## config.mk

```make
export PLATFORM = asap7
export DESIGN_NAME = spi_adc_reader
export DESIGN_NICKNAME = d
export VERILOG_FILES = /design/src/rtl/adc_spi_pkg.sv /design/src/rtl/spi_clk_div.sv /design/src/rtl/spi_adc_reader.sv
export SDC_FILE = /design/constraint.sdc
export NUM_CORES = 1
export LEC_CHECK = 0
export ABC_AREA = 1
export BUFFER_PORTS_ARGS = -buffer_cell BUFx2_ASAP7_75t_R
export CAP_MARGIN = 25
export CORE_MARGIN = 1
export CORE_UTILIZATION = 40
export CORNER = TC
export DETAILED_ROUTE_END_ITERATION = 8
export PLACE_DENSITY_LB_ADDON = 0.2
export SLEW_MARGIN = 20
export SYNTH_ARGS = -nofsm -noshare
export SYNTH_HDL_FRONTEND = slang
export SYNTH_HIERARCHICAL = 1
export SYNTH_MINIMUM_KEEP_SIZE = 0
export SYNTH_SLANG_ARGS = --single-unit
```

## constraint.sdc

```tcl
# times in ps, capacitances in fF
create_clock -name clk -period 430 [get_ports clk]
set_clock_uncertainty 20 [all_clocks]
set_input_delay 64.5 -clock clk [delete_from_list [all_inputs] [get_ports clk]]
set_output_delay 64.5 -clock clk [all_outputs]
set_load 0.5 [all_outputs]
```

## src/rtl/adc_spi_pkg.sv

```systemverilog
// Shared types and constants for the SPI ADC reader.
package adc_spi_pkg;

    localparam int DATA_BITS      = 12;
    localparam int FRAME_BITS_DEF = 16;
    localparam int LEAD_BITS_DEF  = 3;

    typedef enum logic [1:0] {
        IDLE,
        SETUP,
        SHIFT,
        HOLD
    } state_e;

endpackage

```

## src/rtl/spi_clk_div.sv

```systemverilog
// SCLK half-period generator: alternating rise/fall ticks every CLK_DIV cycles.
// Counter and phase clear whenever disabled, so each frame starts with a rise tick.
module spi_clk_div #(
    parameter int CLK_DIV = 4
) (
    input  logic clk,
    input  logic rst_n,
    input  logic en,
    output logic rise_tick,
    output logic fall_tick
);

    localparam int CW = $clog2(CLK_DIV);

    logic [CW-1:0] cnt_q, cnt_d;
    logic          phase_q, phase_d;
    logic          tick;

    // Half-period count and rise/fall phase selection
    always_comb begin
        tick    = en && (cnt_q == CW'(CLK_DIV - 1));
        cnt_d   = '0;
        phase_d = 1'b0;
        if (en) begin
            cnt_d   = tick ? '0 : cnt_q + CW'(1);
            phase_d = tick ? ~phase_q : phase_q;
        end
        rise_tick = tick && !phase_q;
        fall_tick = tick && phase_q;
    end

    // Divider state registers
    always_ff @(posedge clk or negedge rst_n) begin
        if (!rst_n) begin
            cnt_q   <= '0;
            phase_q <= 1'b0;
        end else begin
            cnt_q   <= cnt_d;
            phase_q <= phase_d;
        end
    end

endmodule

```

## src/rtl/spi_adc_reader.sv

```systemverilog
// Periodic SPI (mode 0) reader for an MCP3201-style 12-bit ADC.
module spi_adc_reader
    import adc_spi_pkg::*;
#(
    parameter int CLK_DIV       = 4,
    parameter int SAMPLE_PERIOD = 50000,
    parameter int FRAME_BITS    = FRAME_BITS_DEF,
    parameter int LEAD_BITS     = LEAD_BITS_DEF
) (
    input  logic                 clk,
    input  logic                 rst_n,
    input  logic                 en,
    input  logic                 spi_miso,
    output logic                 spi_cs_n,
    output logic                 spi_sclk,
    output logic [DATA_BITS-1:0] data,
    output logic                 new_data,
    output logic                 busy
);

    localparam int TW = $clog2(SAMPLE_PERIOD);
    localparam int BW = $clog2(FRAME_BITS + 1);
    localparam int HW = $clog2(CLK_DIV);

    state_e               state_q, state_d;
    logic [TW-1:0]        tmr_q, tmr_d;
    logic                 start_q, start_d;
    logic [BW-1:0]        bit_q, bit_d;
    logic [HW-1:0]        hold_q, hold_d;
    logic                 sclk_q, sclk_d;
    logic [DATA_BITS-1:0] shreg_q, shreg_d;
    logic [DATA_BITS-1:0] data_q, data_d;
    logic                 nd_q, nd_d;
    logic                 div_en, rise_tick, fall_tick, in_window;

    assign div_en   = (state_q == SETUP) || (state_q == SHIFT);
    assign spi_cs_n = !div_en;
    assign spi_sclk = sclk_q;
    assign data     = data_q;
    assign new_data = nd_q;
    assign busy     = (state_q != IDLE);

    // Bits after the lead-in are the 12 data bits, MSB first
    assign in_window = (bit_q >= BW'(LEAD_BITS)) && (bit_q < BW'(LEAD_BITS + DATA_BITS));

    spi_clk_div #(.CLK_DIV(CLK_DIV)) u_div (
        .clk      (clk),
        .rst_n    (rst_n),
        .en       (div_en),
        .rise_tick(rise_tick),
        .fall_tick(fall_tick)
    );

    // Conversion-rate timer; a wrap while busy or disabled is simply dropped
    always_comb begin
        tmr_d   = (tmr_q == '0) ? TW'(SAMPLE_PERIOD - 1) : tmr_q - TW'(1);
        start_d = (tmr_q == '0) && en && (state_q == IDLE);
    end

    // Frame FSM: SETUP's tick doubles as the first SCLK rise; the tick after the
    // last fall closes the frame and publishes the result
    always_comb begin
        state_d = state_q;
        bit_d   = bit_q;
        hold_d  = hold_q;
        sclk_d  = sclk_q;
        shreg_d = shreg_q;
        data_d  = data_q;
        nd_d    = 1'b0;
        case (state_q)
            IDLE: begin
                sclk_d = 1'b0;
                if (start_q) begin
                    state_d = SETUP;
                    bit_d   = '0;
                    shreg_d = '0;
                end
            end
            SETUP, SHIFT: begin
                if (rise_tick) begin
                    if (bit_q == BW'(FRAME_BITS)) begin
                        state_d = HOLD;
                        hold_d  = '0;
                        data_d  = shreg_q;
                        nd_d    = 1'b1;
                    end else begin
                        state_d = SHIFT;
                        sclk_d  = 1'b1;
                        bit_d   = bit_q + BW'(1);
                        if (in_window) shreg_d = {shreg_q[DATA_BITS-2:0], spi_miso};
                    end
                end else if (fall_tick) begin
                    sclk_d = 1'b0;
                end
            end
            HOLD: begin
                if (hold_q == HW'(CLK_DIV - 1)) state_d = IDLE;
                else                            hold_d  = hold_q + HW'(1);
            end
            default: state_d = IDLE;
        endcase
    end

    // State registers
    always_ff @(posedge clk or negedge rst_n) begin
        if (!rst_n) begin
            state_q <= IDLE;
            tmr_q   <= TW'(SAMPLE_PERIOD - 1);
            start_q <= 1'b0;
            bit_q   <= '0;
            hold_q  <= '0;
            sclk_q  <= 1'b0;
            shreg_q <= '0;
            data_q  <= '0;
            nd_q    <= 1'b0;
        end else begin
            state_q <= state_d;
            tmr_q   <= tmr_d;
            start_q <= start_d;
            bit_q   <= bit_d;
            hold_q  <= hold_d;
            sclk_q  <= sclk_d;
            shreg_q <= shreg_d;
            data_q  <= data_d;
            nd_q    <= nd_d;
        end
    end

endmodule

```

# [Word-level counts from Yosys, hierarchy flattened]
# Index checks and enable logic that the tools add are counted.
[word_totals] regBits=55
[op_classes] muxes=30 n_bitwise=1 order_cmp=2 n_reduce_logical=21 n_eq_ne=16 n_addsub=4
[ops] operator="$mux 12" n=4
[ops] operator="$pmux 12 s2" n=1
[ops] operator="$logic_not 16->1" n=1
[ops] operator="$mux 16" n=1
[ops] operator="$mux 2" n=8
[ops] operator="$sub 16x1->16 const B" n=1
[ops] operator="$mux 5" n=3
[ops] operator="$ne 2x2->1 const B" n=7
[ops] operator="$pmux 5 s2" n=1
[ops] operator="$mux 1" n=9
[ops] operator="$reduce_and 3->1" n=3
[ops] operator="$eq 2x2->1 const B" n=4
[ops] operator="$reduce_and 4->1" n=2
[ops] operator="$logic_and 1x1->1" n=6
[ops] operator="$ne 3x3->1 const B" n=2
[ops] operator="$pmux 2 s3" n=1
[ops] operator="$reduce_bool 2->1" n=3
[ops] operator="$add 5x1->5 const B" n=1
[ops] operator="$eq 5x5->1 const B" n=1
[ops] operator="$ge 5x2->1 const B" n=1
[ops] operator="$lt 5x4->1 const B" n=1
[ops] operator="$reduce_and 5->1" n=1
[ops] operator="$add 2x1->2 const B" n=2
[ops] operator="$pmux 2 s2" n=1
[ops] operator="other kinds (8)" n=9

# [Longest topological paths before layout]
# Gate-level depths: netlist of the first run.
[depth] ltp_word=7 ltp_mapped=13 depth_no_buf=11

# [Modules after synthesis]
# The synthesis of the first run kept the hierarchy.
[by_module_without_submodules] module="spi_adc_reader" area_each_um2=40.066 cells_per_inst=278 n_inst=1
[by_module_without_submodules] module="spi_clk_div" area_each_um2=2.172 cells_per_inst=14 n_inst=1

# [Worst setup path after synthesis of the first run]
# Ideal clock, no wire load.
[synth_timing] kind="reg-to-reg" startpoint="reg state_q[1]" endpoint="reg data_q[11], in the netlist data[11]" setup_ps=19.0 slack_ps=2.1 path_stages_with_launch=13 arrival_time_ps=388.9 t_required_ps=391.0 n_path_buf=2 path_cell_list="DFFASRHQNx1 NAND2x2 INVx3 NOR2x2 BUFx2 AND2x2 NAND2x2 INVx1 AND3x1 NAND2x2 BUFx3 NOR2x1 AO21x1"
[synth_via] elab_chain_cells=5 elab_cells_between_ends=7
[synth_lines] element="from (decl)" line_no="spi_adc_reader.sv:25" rtl="state_e state_q, state_d;"
[synth_lines] element="from (signal assigned)" line_no="spi_adc_reader.sv:117" rtl="state_q <= state_d;"
[synth_lines] element="$eq 2x1->1 / $eq 2x2->1 (equally long branches)" line_no="spi_adc_reader.sv:36" rtl="assign div_en = (state_q == SETUP) || (state_q == SHIFT);"
[synth_lines] element="$logic_or 1x1->1 (*)" line_no="spi_adc_reader.sv:36"
[synth_lines] element="via div_en" line_no="spi_adc_reader.sv:34" rtl="logic div_en, rise_tick, fall_tick, in_window;"
[synth_lines] element="$logic_and 1x1->1 (*)" line_no="spi_clk_div.sv:21" rtl="tick = en && (cnt_q == CW'(CLK_DIV - 1));"
[synth_lines] element="$logic_and 1x1->1 (*)" line_no="spi_clk_div.sv:28" rtl="rise_tick = tick && !phase_q;"
[synth_lines] element="via rise_tick" line_no="spi_adc_reader.sv:34"
[synth_lines] element="$reduce_and 3->1 (no source line) (*)"
[synth_lines] element="to (signal assigned)" line_no="spi_adc_reader.sv:124" rtl="data_q <= data_d;"
[synth_lines] element="to (decl)" line_no="spi_adc_reader.sv:32" rtl="logic [DATA_BITS-1:0] data_q, data_d;"
# Mark *: on every way through the listed nets, which the timed path passes. The rest lies on a longest branch.
# A chain may end at the register's enable or synchronous reset.

# [Worst setup path after layout of the first run]
[layout_timing] startpoint="reg state_q[1]" endpoint="out spi_cs_n"
[layout_via] elab_chain_cells=3 elab_cells_between_ends=4
[layout_lines] element="$eq 2x1->1 / $eq 2x2->1 (equally long branches)" line_no="spi_adc_reader.sv:36"
[layout_lines] element="$logic_or 1x1->1 (*)" line_no="spi_adc_reader.sv:36"
[layout_lines] element="$logic_not 1->1 (*)" line_no="spi_adc_reader.sv:37" rtl="assign spi_cs_n = !div_en;"
[layout_lines] element="to (decl)" line_no="spi_adc_reader.sv:14" rtl="output logic spi_cs_n,"
# Mark *: on every way between the ends. The rest lies on a longest branch, timed or not.

==> results.py, run 1 <==
metrics = {
    "grt": {
        "grt_overflow": 0,
        "grt_pass1_vias": 2441,
        "grt_use_total": 0.0561,
        "grt_max_degree": 31,
        "grt_pass1_wl_microns": 1110,
    },
    "clock_tree": {
        "cts_setup_buffers": 0,
        "cts_sinks": 55,
        "cts.path.max_buffers": 2,
        "cts_root_buf": "BUFx2",
        "cts_hold_buf": 1,
        "insertion_delay_ps": 60,
        "cts_resized": 0,
        "cts_tree": "built",
        "numCtsBuffers": 5,
        "clk_pin_slew_ps": 48,
        "htreeDepth": 2,
    },
    "detailed_routing": {
        "wire_per_inst_microns": 1.37,
        "drtPass1Iterations": 2,
        "drt-total-wl_microns": 607,
        "routed-via-count": 2446,
        "via_per_inst": 5.51,
        "drt_iter0_drc": 50,
        "drc": 0,
        "final_antenna_net_count": 0,
    },
    "floorplan": {
        "die-height_microns": 12.3,
        "initial_core_util": 0.414,
        "die_w_microns": 12.3,
        "num_io_pins": 20,
        "dieArea_sq_um": 151,
        "rows": 37,
        "core_sq_um": 102,
    },
    "sta": {
        "setup_tns_ps": 0,
        "slew_headroom": 0.516,
        "finalHoldViolations": 0,
        "layout_setup_ws_ps": 24.2,
        "clock.fmax_ghz": 2.46,
        "setup_viol": 0,
        "rsz0062_at_grt": "false",
        "final_max_slew_viol_count": 0,
        "fin_crit_ps": 406,
        "period_share": 0.944,
        "worstMarginPinSlew_ps": 155,
    },
    "placed_design": {
        "port_buffers": 19,
        "dp_hpwl_microns": 453,
        "pre_cts_ws_ps": 48.6,
        "place_congestion": 0.487,
        "dp.cells": 435,
    },
    "pwr": {
        "p_sw_w": 0.000190,
        "p_leak_nw": 32.9,
        "switching_share": 0.502,
        "p_seq_frac": 0.369,
        "peakVddDrop_v": 0.00309,
        "p_per_area_mw_per_mm2": 7820,
        "p_int_w": 0.000189,
        "pwr-share-comb": 0.467,
        "power_w": 0.000378,
        "p_clk_frac": 0.163,
    },
    "synth": {
        "synth_top_area_frac": 0.494,
        "yosysSeqAreaShare": 0.494,
        "post-synth-top-area-cell": "DFFASRHQNx1",
        "synth.ff_latch_count": 55,
        "synth.area.top_cells": "DFFASRHQNx1, OAI21x1, NAND2x1",
        "syn_inst": 292,
        "synthDistinctLibCells": 29,
        "ys_warn_count": 33,
        "netlist_area_sq_um": 42.2,
        "synth-async-reset-ratio": 1.00,
        "syn_area_per_cell_sq_um": 0.145,
        "ys.flop_type": "DFFASRHQNx1",
    },
    "setup_path": {
        "startpoint_type": "register",
        "critPathKind": "register to primary output",
        "ff2ff_setup_slack_ps": 43,
        "path_cells": "NAND2x2 -> INVx3 -> NOR2x2 -> BUFx3 -> INVx1 -> BUFx2",
        "crit_slowest_cell": "DFFASRHQNx1",
        "max_stage_delay_ps": 90,
        "critPathBufInv": 4,
        "crit_arrival_ps": 321,
        "critPathMaxFanout": 21,
        "path_delay_family": "buffers and inverters",
        "end_kind": "primary output",
        "worstPathRequired_ps": 346,
    },
    "final_layout": {
        "antennaDiodeCount": 0,
        "stdcell_count": 444,
        "syn_to_final_growth_pct": 14.5,
        "nets": 374,
        "drive_above_1_share": 0.173,
    },
    "hold_path": {
        "hold_class": "input pin to register",
    },
    "status": {
        "outcome": "complete, no violations",
    },
    "flow_run": {
        "drv_cap": 0,
    },
}
cell type report:
class                      count  area [sq um]
fill                         571          53.6
sequential                    55          20.8
multi-input combinational    175          18.2
tie                           55          2.41
inverter                      53          2.36
tap                           74          2.16
timing repair buffer          25          1.88
clock buffer                   5         0.365
clock inverter                 2         0.160
power by group through the flow:
| stage | registers [W] | logic [W] | clock network [W] |
|---|---|---|---|
| 2_1_floorplan | 0.000142 | 0.000164 | 0 |
| 3_3_place_gp | 0.000143 | 0.000178 | 0 |
| 3_5_place_dp | 0.000144 | 0.000179 | 0 |
| 4_1_cts | 0.000140 | 0.000179 | 0.0000641 |
| 5_1_grt | 0.000141 | 0.000188 | 0.0000688 |
| 6_report | 0.000140 | 0.000177 | 0.0000618 |
flip-flops by register name, summed over array words and instances, names as in the netlist, 2 cells and up:
name / cells
bit_q: 5
hold_q: 2
state_q: 2
shreg_q: 12
u_div/cnt_q: 2
data: 12
tmr_q: 16
worst min-delay path, stage by stage:
cell,delay (ps)
BUFx2,15
AND3x1,15
AND4x1,17
routing by layer:
layer | vias up | track usage | routed length, microns
M1 | 1007 | - | -
M2 | 1367 | 0.129 | 260
M3 | 61 | 0.111 | 297
M4 | 11 | 0.0205 | 38
M5 | 0 | 0.0148 | 10
M6 | 0 | 0 | 0
M7 | - | 0 | 0
synthesized netlist by cell type (3+ instances only):
cell	instances
NAND2x1	38
AND3x1	5
INVx1	51
XNOR2x2	3
NOR2x1	23
AOI21x1	9
OAI21x1	33
OA21x2	4
OR3x1	4
AO21x1	24
AND4x1	4
BUFx4f	3
DFFASRHQNx1	55
NOR2x2	3
NAND2x2	4
AND2x2	8
XOR2x2	5
through the flow:
stage | util | hold slack (ps) | instance area, sq um
after floorplan | - | 17.8 | 44.6
final | 0.474 | 8.52 | 48.4
after global routing | 0.474 | 4.25 | 48.4
after CTS | 0.474 | 0.689 | 48.3
after global placement | 0.468 | 33.9 | 47.7
after detailed placement | 0.468 | 34.8 | 47.7
placed cells by master (no fill, tap or decap), drive strengths merged:
master / instances
DFFASRHQN: 55
INV: 55
TIEHI: 55
OR3: 4
OAI21: 33
AOI211: 1
NAND2: 42
XOR2: 5
OR2: 2
AND3: 5
NAND3: 2
AOI21: 9
AND4: 4
AO21: 24
OA21: 4
BUF: 30
XNOR2: 3
NOR2: 26
AND2: 8
AO22: 1
NOR3: 2
path summary, 6_finish.rpt:
| kind | startpoint | to | depth (start not counted) |
|---|---|---|---|
| setup reg to reg | state_q[0]$_DFFE_PN0P_ | shreg_q[6]$_DFFE_PN0P_ | 10 |
| hold / removal | en | start_q$_DFF_PN0_ | 3 |
| setup / recovery | state_q[1]$_DFFE_PN0P_ | spi_cs_n | 6 |
| min in group asynchronous | rst_n | shreg_q[2]$_DFFE_PN0P_ | 2 |
| max in group asynchronous | rst_n | state_q[1]$_DFFE_PN0P_ | 3 |
| hold reg to reg | tmr_q[0]$_DFF_PN1_ | tmr_q[0]$_DFF_PN1_ | 0 |
kinds of logic after synthesis:
group	Yosys count	share of synthesized area
DFF	55	0.494
xor gates and xnor gates	8	0.0304
AOI/OAI and AO/OA	72	0.183
buffers and inverters	60	0.0735
other	2	0.00207
and+or+nand+nor	95	0.218
Power figures use the tool's default switching activity.
==> run 2: changes to the inputs <==
--- a/config.mk
+++ b/config.mk
@@ -12,6 +12,7 @@
 export CORE_UTILIZATION = 40
 export CORNER = TC
 export DETAILED_ROUTE_END_ITERATION = 8
+export GPL_TIMING_DRIVEN = 0
 export PLACE_DENSITY_LB_ADDON = 0.2
 export SLEW_MARGIN = 20
 export SYNTH_ARGS = -nofsm -noshare
==> run 2 against run 1 <==
Die area unchanged. Largest cell class unchanged. Non-clock buffer count is 10 higher. Register-to-register slack worse by 12 ps. Sequential share of layout area fell by 1.4 points. Clock power increased by 17%. Critical endpoint is now shreg_q[6]$_DFFE_PN0P_. Count of clock-buffer cells in the layout is 2 higher. Maximum frequency rose by 1.7%.
==> results.py, run 2 (synthesis gave the netlist of run 1 again) <==
metrics = {
    "status": {
        "outcome": "complete, no violations",
    },
    "final_layout": {
        "antennaDiodeCount": 0,
        "largest-register": "tmr_q",
        "stdcell_area_sq_um": 50.0,
        "syn_to_final_growth_pct": 18.5,
        "nets": 384,
        "drive_above_1_share": 0.197,
        "stdcell_count": 455,
        "fillers": 568,
        "largest_register_ff_count": 16,
        "mostFrequentLayoutCells": "DFFASRHQNx1, TIEHIx1, INVx1",
    },
    "floorplan": {
        "num_io_pins": 20,
        "rows": 37,
        "dieArea_sq_um": 151,
        "initial_core_util": 0.414,
        "core_sq_um": 102,
        "die-height_microns": 12.3,
        "die_w_microns": 12.3,
    },
    "pwr": {
        "p_per_area_mw_per_mm2": 8260,
        "p_sw_w": 0.000196,
        "p_clk_frac": 0.174,
        "peakVddDrop_v": 0.00356,
        "pwr-share-comb": 0.491,
        "p_int_w": 0.000217,
        "switching_share": 0.475,
        "p_seq_frac": 0.335,
        "p_leak_nw": 35.8,
    },
    "detailed_routing": {
        "drtPass1Iterations": 3,
        "dr_wl_m3_microns": 299,
        "via_per_inst": 5.57,
        "wirelength_m2_microns": 267,
        "drt-total-wl_microns": 616,
        "final_antenna_net_count": 0,
        "routed-via-count": 2534,
        "wire_per_inst_microns": 1.35,
        "dr_wl_m4_microns": 38,
        "drc": 0,
        "drt_iter0_drc": 46,
    },
    "sta": {
        "setup_viol": 0,
        "slew_headroom": 0.701,
        "final_max_slew_viol_count": 0,
        "finalHoldViolations": 0,
        "holdWs_ps": 7.65,
        "fin_crit_ps": 399,
        "worstMarginPinSlew_ps": 95.8,
        "clock.fmax_ghz": 2.51,
        "rsz0062_at_grt": "false",
        "period_share": 0.928,
    },
    "hold_path": {
        "min_from": "en",
        "holdPathStages": 3,
        "hold_path_end": "start_q$_DFF_PN0_",
        "hold_class": "input pin to register",
    },
    "setup_path": {
        "startpoint_type": "register",
        "critPathKind": "register to register",
        "ff2ff_setup_slack_ps": 31,
        "reg2reg_to": "shreg_q[6]$_DFFE_PN0P_",
        "r2r_cells": 12,
        "worstPathRequired_ps": 452,
        "r2r_start": "state_q[0]$_DFFE_PN0P_",
        "crit_arrival_ps": 421,
        "critPathMaxFanout": 13,
        "end_kind": "register",
    },
    "grt": {
        "grt_use_total": 0.0544,
        "grt_pass1_wl_microns": 1100,
        "grt_overflow": 0,
        "grt_max_degree": 24,
        "grt_pass1_vias": 2493,
    },
    "placed_design": {
        "dp_hpwl_microns": 467,
        "port_buffers": 19,
        "dp.cells": 440,
        "place_area_sq_um": 48.6,
        "place_congestion": 0.503,
    },
    "clock_tree": {
        "cts_sinks": 55,
        "insertion_delay_ps": 60,
        "numCtsBuffers": 5,
        "cts_root_buf": "BUFx2",
        "clk_pin_slew_ps": 48,
        "cts_tree": "built",
        "cts.path.max_buffers": 2,
        "htreeDepth": 2,
    },
    "flow_run": {
        "drv_cap": 0,
    },
}
==> run 2: cell count changes in the layout (fill, tap and decap cells not counted) <==
| cell | delta |
|---|---|
| BUFx10 | +1 |
| BUFx16f | +1 |
| BUFx2 | +2 |
| BUFx3 | +1 |
| BUFx4f | +3 |
| BUFx6f | +3 |
| BUFx8 | +1 |
| INVx3 | -1 |
| INVx4 | -1 |
| INVx5 | +1 |
==> run 2: per-layer routing <==
layer,GRT usage,part of all wire
M7,0,0
M6,0,0
M5,0.0124,0.018
M4,0.0170,0.062
M3,0.108,0.49
M2,0.130,0.43
==> run 2: worst max-delay path, stage by stage (launching register included) <==
cell	delay (ps)
DFFASRHQNx1	90
NOR2x2	30
NOR2x2	19
BUFx6f	27
AND2x2	27
NAND2x2	13
INVx1	16
INVx1	18
AOI211x1	34
NAND2x2	27
BUFx4f	32
OAI21x1	15
OAI21x1	10
==> run 2: per-stage QoR <==
step | worst slack (ps) | utilization | TNS [ps] | power, W
after floorplan | 2.14 | - | 0 | 0.000306
after global placement | -34.8 | 0.472 | -707 | 0.000332
after detailed placement | -38.0 | 0.477 | -796 | 0.000335
after CTS | 27.4 | 0.490 | 0 | 0.000417
after global routing | 11.9 | 0.491 | 0 | 0.000433
final | 31.0 | 0.491 | 0 | 0.000413
==> run 2: power by group through the flow <==
stage                     logic (W)  registers (W)  clock network, W
final                      0.000203       0.000138         0.0000721
after global routing       0.000215       0.000139         0.0000782
after CTS                  0.000205       0.000138         0.0000739
after detailed placement   0.000191       0.000144                 0
after global placement     0.000188       0.000144                 0
after floorplan            0.000164       0.000142                 0
==> run 2: how the worst max path moves through the flow <==
stage                                      start  slack [ps]                     end
after CTS                 state_q[0]$_DFFE_PN0P_          27  shreg_q[6]$_DFFE_PN0P_
after global routing      state_q[0]$_DFFE_PN0P_          12     data[2]$_DFFE_PN0P_
final                     state_q[0]$_DFFE_PN0P_          31  shreg_q[6]$_DFFE_PN0P_
after global placement    state_q[1]$_DFFE_PN0P_         -35     data[1]$_DFFE_PN0P_
after floorplan           state_q[1]$_DFFE_PN0P_           2    data[11]$_DFFE_PN0P_
after detailed placement  state_q[1]$_DFFE_PN0P_         -38     data[2]$_DFFE_PN0P_
==> run 2: what timing repair did <==
action | 4_1_cts | 5_1_grt
hold buffers | 2 | 1
gates resized for setup | 3 | 0
endpoints found under the setup margin | 31 | 0
hold endpoints to repair | 18 | 2
setup buffers | 4 | 0
==> run 2: area by class of cell <==
type,count,area (sq um),share of cell area
Sequential cell,55,20.8,0.417
Multi-Input combinational cell,175,18.2,0.364
Timing Repair Buffer,28,2.54,0.0507
Tie cell,55,2.41,0.0481
Inverter,53,2.36,0.0472
Tap cell,74,2.16,0.0431
Buffer,7,0.816,0.0163
Clock buffer,7,0.612,0.0122
Clock inverter,1,0.102,0.00204
==> run 3: changes to the inputs <==
--- a/config.mk
+++ b/config.mk
@@ -13,7 +13,7 @@
 export CORNER = TC
 export DETAILED_ROUTE_END_ITERATION = 8
 export GPL_TIMING_DRIVEN = 0
-export PLACE_DENSITY_LB_ADDON = 0.2
+export PLACE_DENSITY_LB_ADDON = 0.3
 export SLEW_MARGIN = 20
 export SYNTH_ARGS = -nofsm -noshare
 export SYNTH_HDL_FRONTEND = slang
==> run 3 against run 2 <==
Cell count unchanged. Via count increased by 2.2%. Count of clock-buffer cells in the layout unchanged. Critical path type unchanged. Critical endpoint is now data[11]$_DFFE_PN0P_.
==> results.py, run 3 (synthesis gave the netlist of run 1 again) <==
metrics = {
    "placed_design": {
        "dp_hpwl_microns": 470,
        "port_buffers": 19,
        "place_congestion": 0.494,
        "dp.cells": 440,
    },
    "sta": {
        "finalHoldViolations": 0,
        "rsz0062_at_grt": "false",
        "final_max_slew_viol_count": 0,
        "worstMarginPinSlew_ps": 94.9,
        "slew_headroom": 0.703,
        "period_share": 0.949,
        "setup_viol": 0,
        "fin_crit_ps": 408,
        "clock.fmax_ghz": 2.45,
    },
    "floorplan": {
        "initial_core_util": 0.414,
        "num_io_pins": 20,
        "die_w_microns": 12.3,
        "dieArea_sq_um": 151,
        "rows": 37,
        "die-height_microns": 12.3,
        "core_sq_um": 102,
    },
    "hold_path": {
        "min_from": "en",
        "hold_class": "input pin to register",
        "holdPathStages": 3,
        "hold_path_end": "start_q$_DFF_PN0_",
    },
    "clock_tree": {
        "insertion_delay_ps": 60,
        "cts_tree": "built",
        "cts_root_buf": "BUFx2",
        "htreeDepth": 2,
        "clk_pin_slew_ps": 50,
        "cts_sinks": 55,
        "numCtsBuffers": 5,
        "cts.path.max_buffers": 2,
    },
    "setup_path": {
        "startpoint_type": "register",
        "ff2ff_setup_slack_ps": 22,
        "r2r_start": "state_q[0]$_DFFE_PN0P_",
        "worstPathRequired_ps": 455,
        "reg2reg_to": "data[11]$_DFFE_PN0P_",
        "critPathKind": "register to register",
        "crit_arrival_ps": 433,
        "critPathMaxFanout": 13,
        "r2r_cells": 12,
        "end_kind": "register",
    },
    "final_layout": {
        "largest_register_ff_count": 16,
        "largest-register": "tmr_q",
        "antennaDiodeCount": 0,
        "nets": 384,
        "stdcell_count": 455,
        "drive_above_1_share": 0.197,
        "syn_to_final_growth_pct": 19.0,
        "final_util": 0.493,
        "mostFrequentLayoutCells": "DFFASRHQNx1, TIEHIx1, INVx1",
    },
    "detailed_routing": {
        "via_per_inst": 5.69,
        "drt-total-wl_microns": 636,
        "drt_iter0_drc": 35,
        "wire_per_inst_microns": 1.40,
        "drtPass1Iterations": 2,
        "drc": 0,
        "final_antenna_net_count": 0,
        "routed-via-count": 2589,
    },
    "flow_run": {
        "drv_cap": 0,
    },
    "pwr": {
        "p_per_area_mw_per_mm2": 8450,
        "peakVddDrop_v": 0.00313,
        "p_leak_nw": 36.2,
    },
    "grt": {
        "grt_use_total": 0.0556,
        "grt_pass1_wl_microns": 1120,
        "grt_overflow": 0,
        "grt_pass1_vias": 2522,
        "grt_max_degree": 23,
    },
    "status": {
        "outcome": "complete, no violations",
    },
}
==> run 3: repair_timing <==
| action | 4_1_cts | 5_1_grt |
|---|---|---|
| gates resized for setup | 3 | 0 |
| hold buffers | 2 | 1 |
| setup endpoints to repair | 31 | 0 |
| setup buffers | 4 | 0 |
| hold endpoints to repair | 17 | 2 |
==> run 3: per-stage QoR <==
| step | setup slack, ps | cell area, sq um | hold WS [ps] | power (W) | TNS (ps) |
|---|---|---|---|---|---|
| after floorplan | 2.14 | 44.6 | 17.8 | 0.000306 | 0 |
| after detailed placement | -39.2 | 48.7 | 33.9 | 0.000334 | -838 |
| after global placement | -33.7 | 48.1 | 33.7 | 0.000330 | -681 |
| after global routing | 2.01 | 50.2 | 5.76 | 0.000443 | 0 |
| final | 21.9 | 50.2 | 7.55 | 0.000424 | 0 |
| after CTS | 23.4 | 50.2 | 1.93 | 0.000428 | 0 |
==> run 3: cell type report <==
type | count | area (sq um)
fillers | 539 | 51.7
flip-flops and latches | 55 | 20.8
multi-input cells | 175 | 18.2
repair buffers | 28 | 2.57
tie cells | 55 | 2.41
inverters | 53 | 2.36
well taps | 74 | 2.16
plain buffers | 7 | 0.816
clock buffers | 7 | 0.773
clock inverters | 1 | 0.117
==> run 3: how the worst max path moves through the flow <==
stage / startpoint / endpoint
final: state_q[0]$_DFFE_PN0P_ / data[11]$_DFFE_PN0P_
after global routing: state_q[0]$_DFFE_PN0P_ / data[2]$_DFFE_PN0P_
after CTS: state_q[0]$_DFFE_PN0P_ / data[11]$_DFFE_PN0P_
after detailed placement: state_q[0]$_DFFE_PN0P_ / data[3]$_DFFE_PN0P_
after global placement: state_q[1]$_DFFE_PN0P_ / data[1]$_DFFE_PN0P_
after floorplan: state_q[1]$_DFFE_PN0P_ / data[11]$_DFFE_PN0P_
==> run 3: where the power goes <==
group,switching [W],internal [W]
Clock,0.0000497,0.0000332
Sequential,0.0000163,0.000122
Combinational,0.000132,0.0000714
==> run 3: worst max-delay path: stages (launching register included) <==
cell and delay [ps]:
DFFASRHQNx1 92, NAND2x2 29, INVx3 11, NOR2x2 11
BUFx6f 26, AND2x2 28, NAND2x2 11, INVx1 17
AND3x1 41, NAND2x2 29, BUFx3 39, NOR2x1 13
AO21x1 17
==> run 3: metal layers <==
metal / global-route usage / vias up / wire, microns
M3: 0.118 / 73 / 330
M1: - / 1029 / -
M7: 0 / - / 0
M6: 0 / 0 / 0
M2: 0.123 / 1473 / 250
M5: 0.0124 / 0 / 12
M4: 0.0173 / 14 / 42
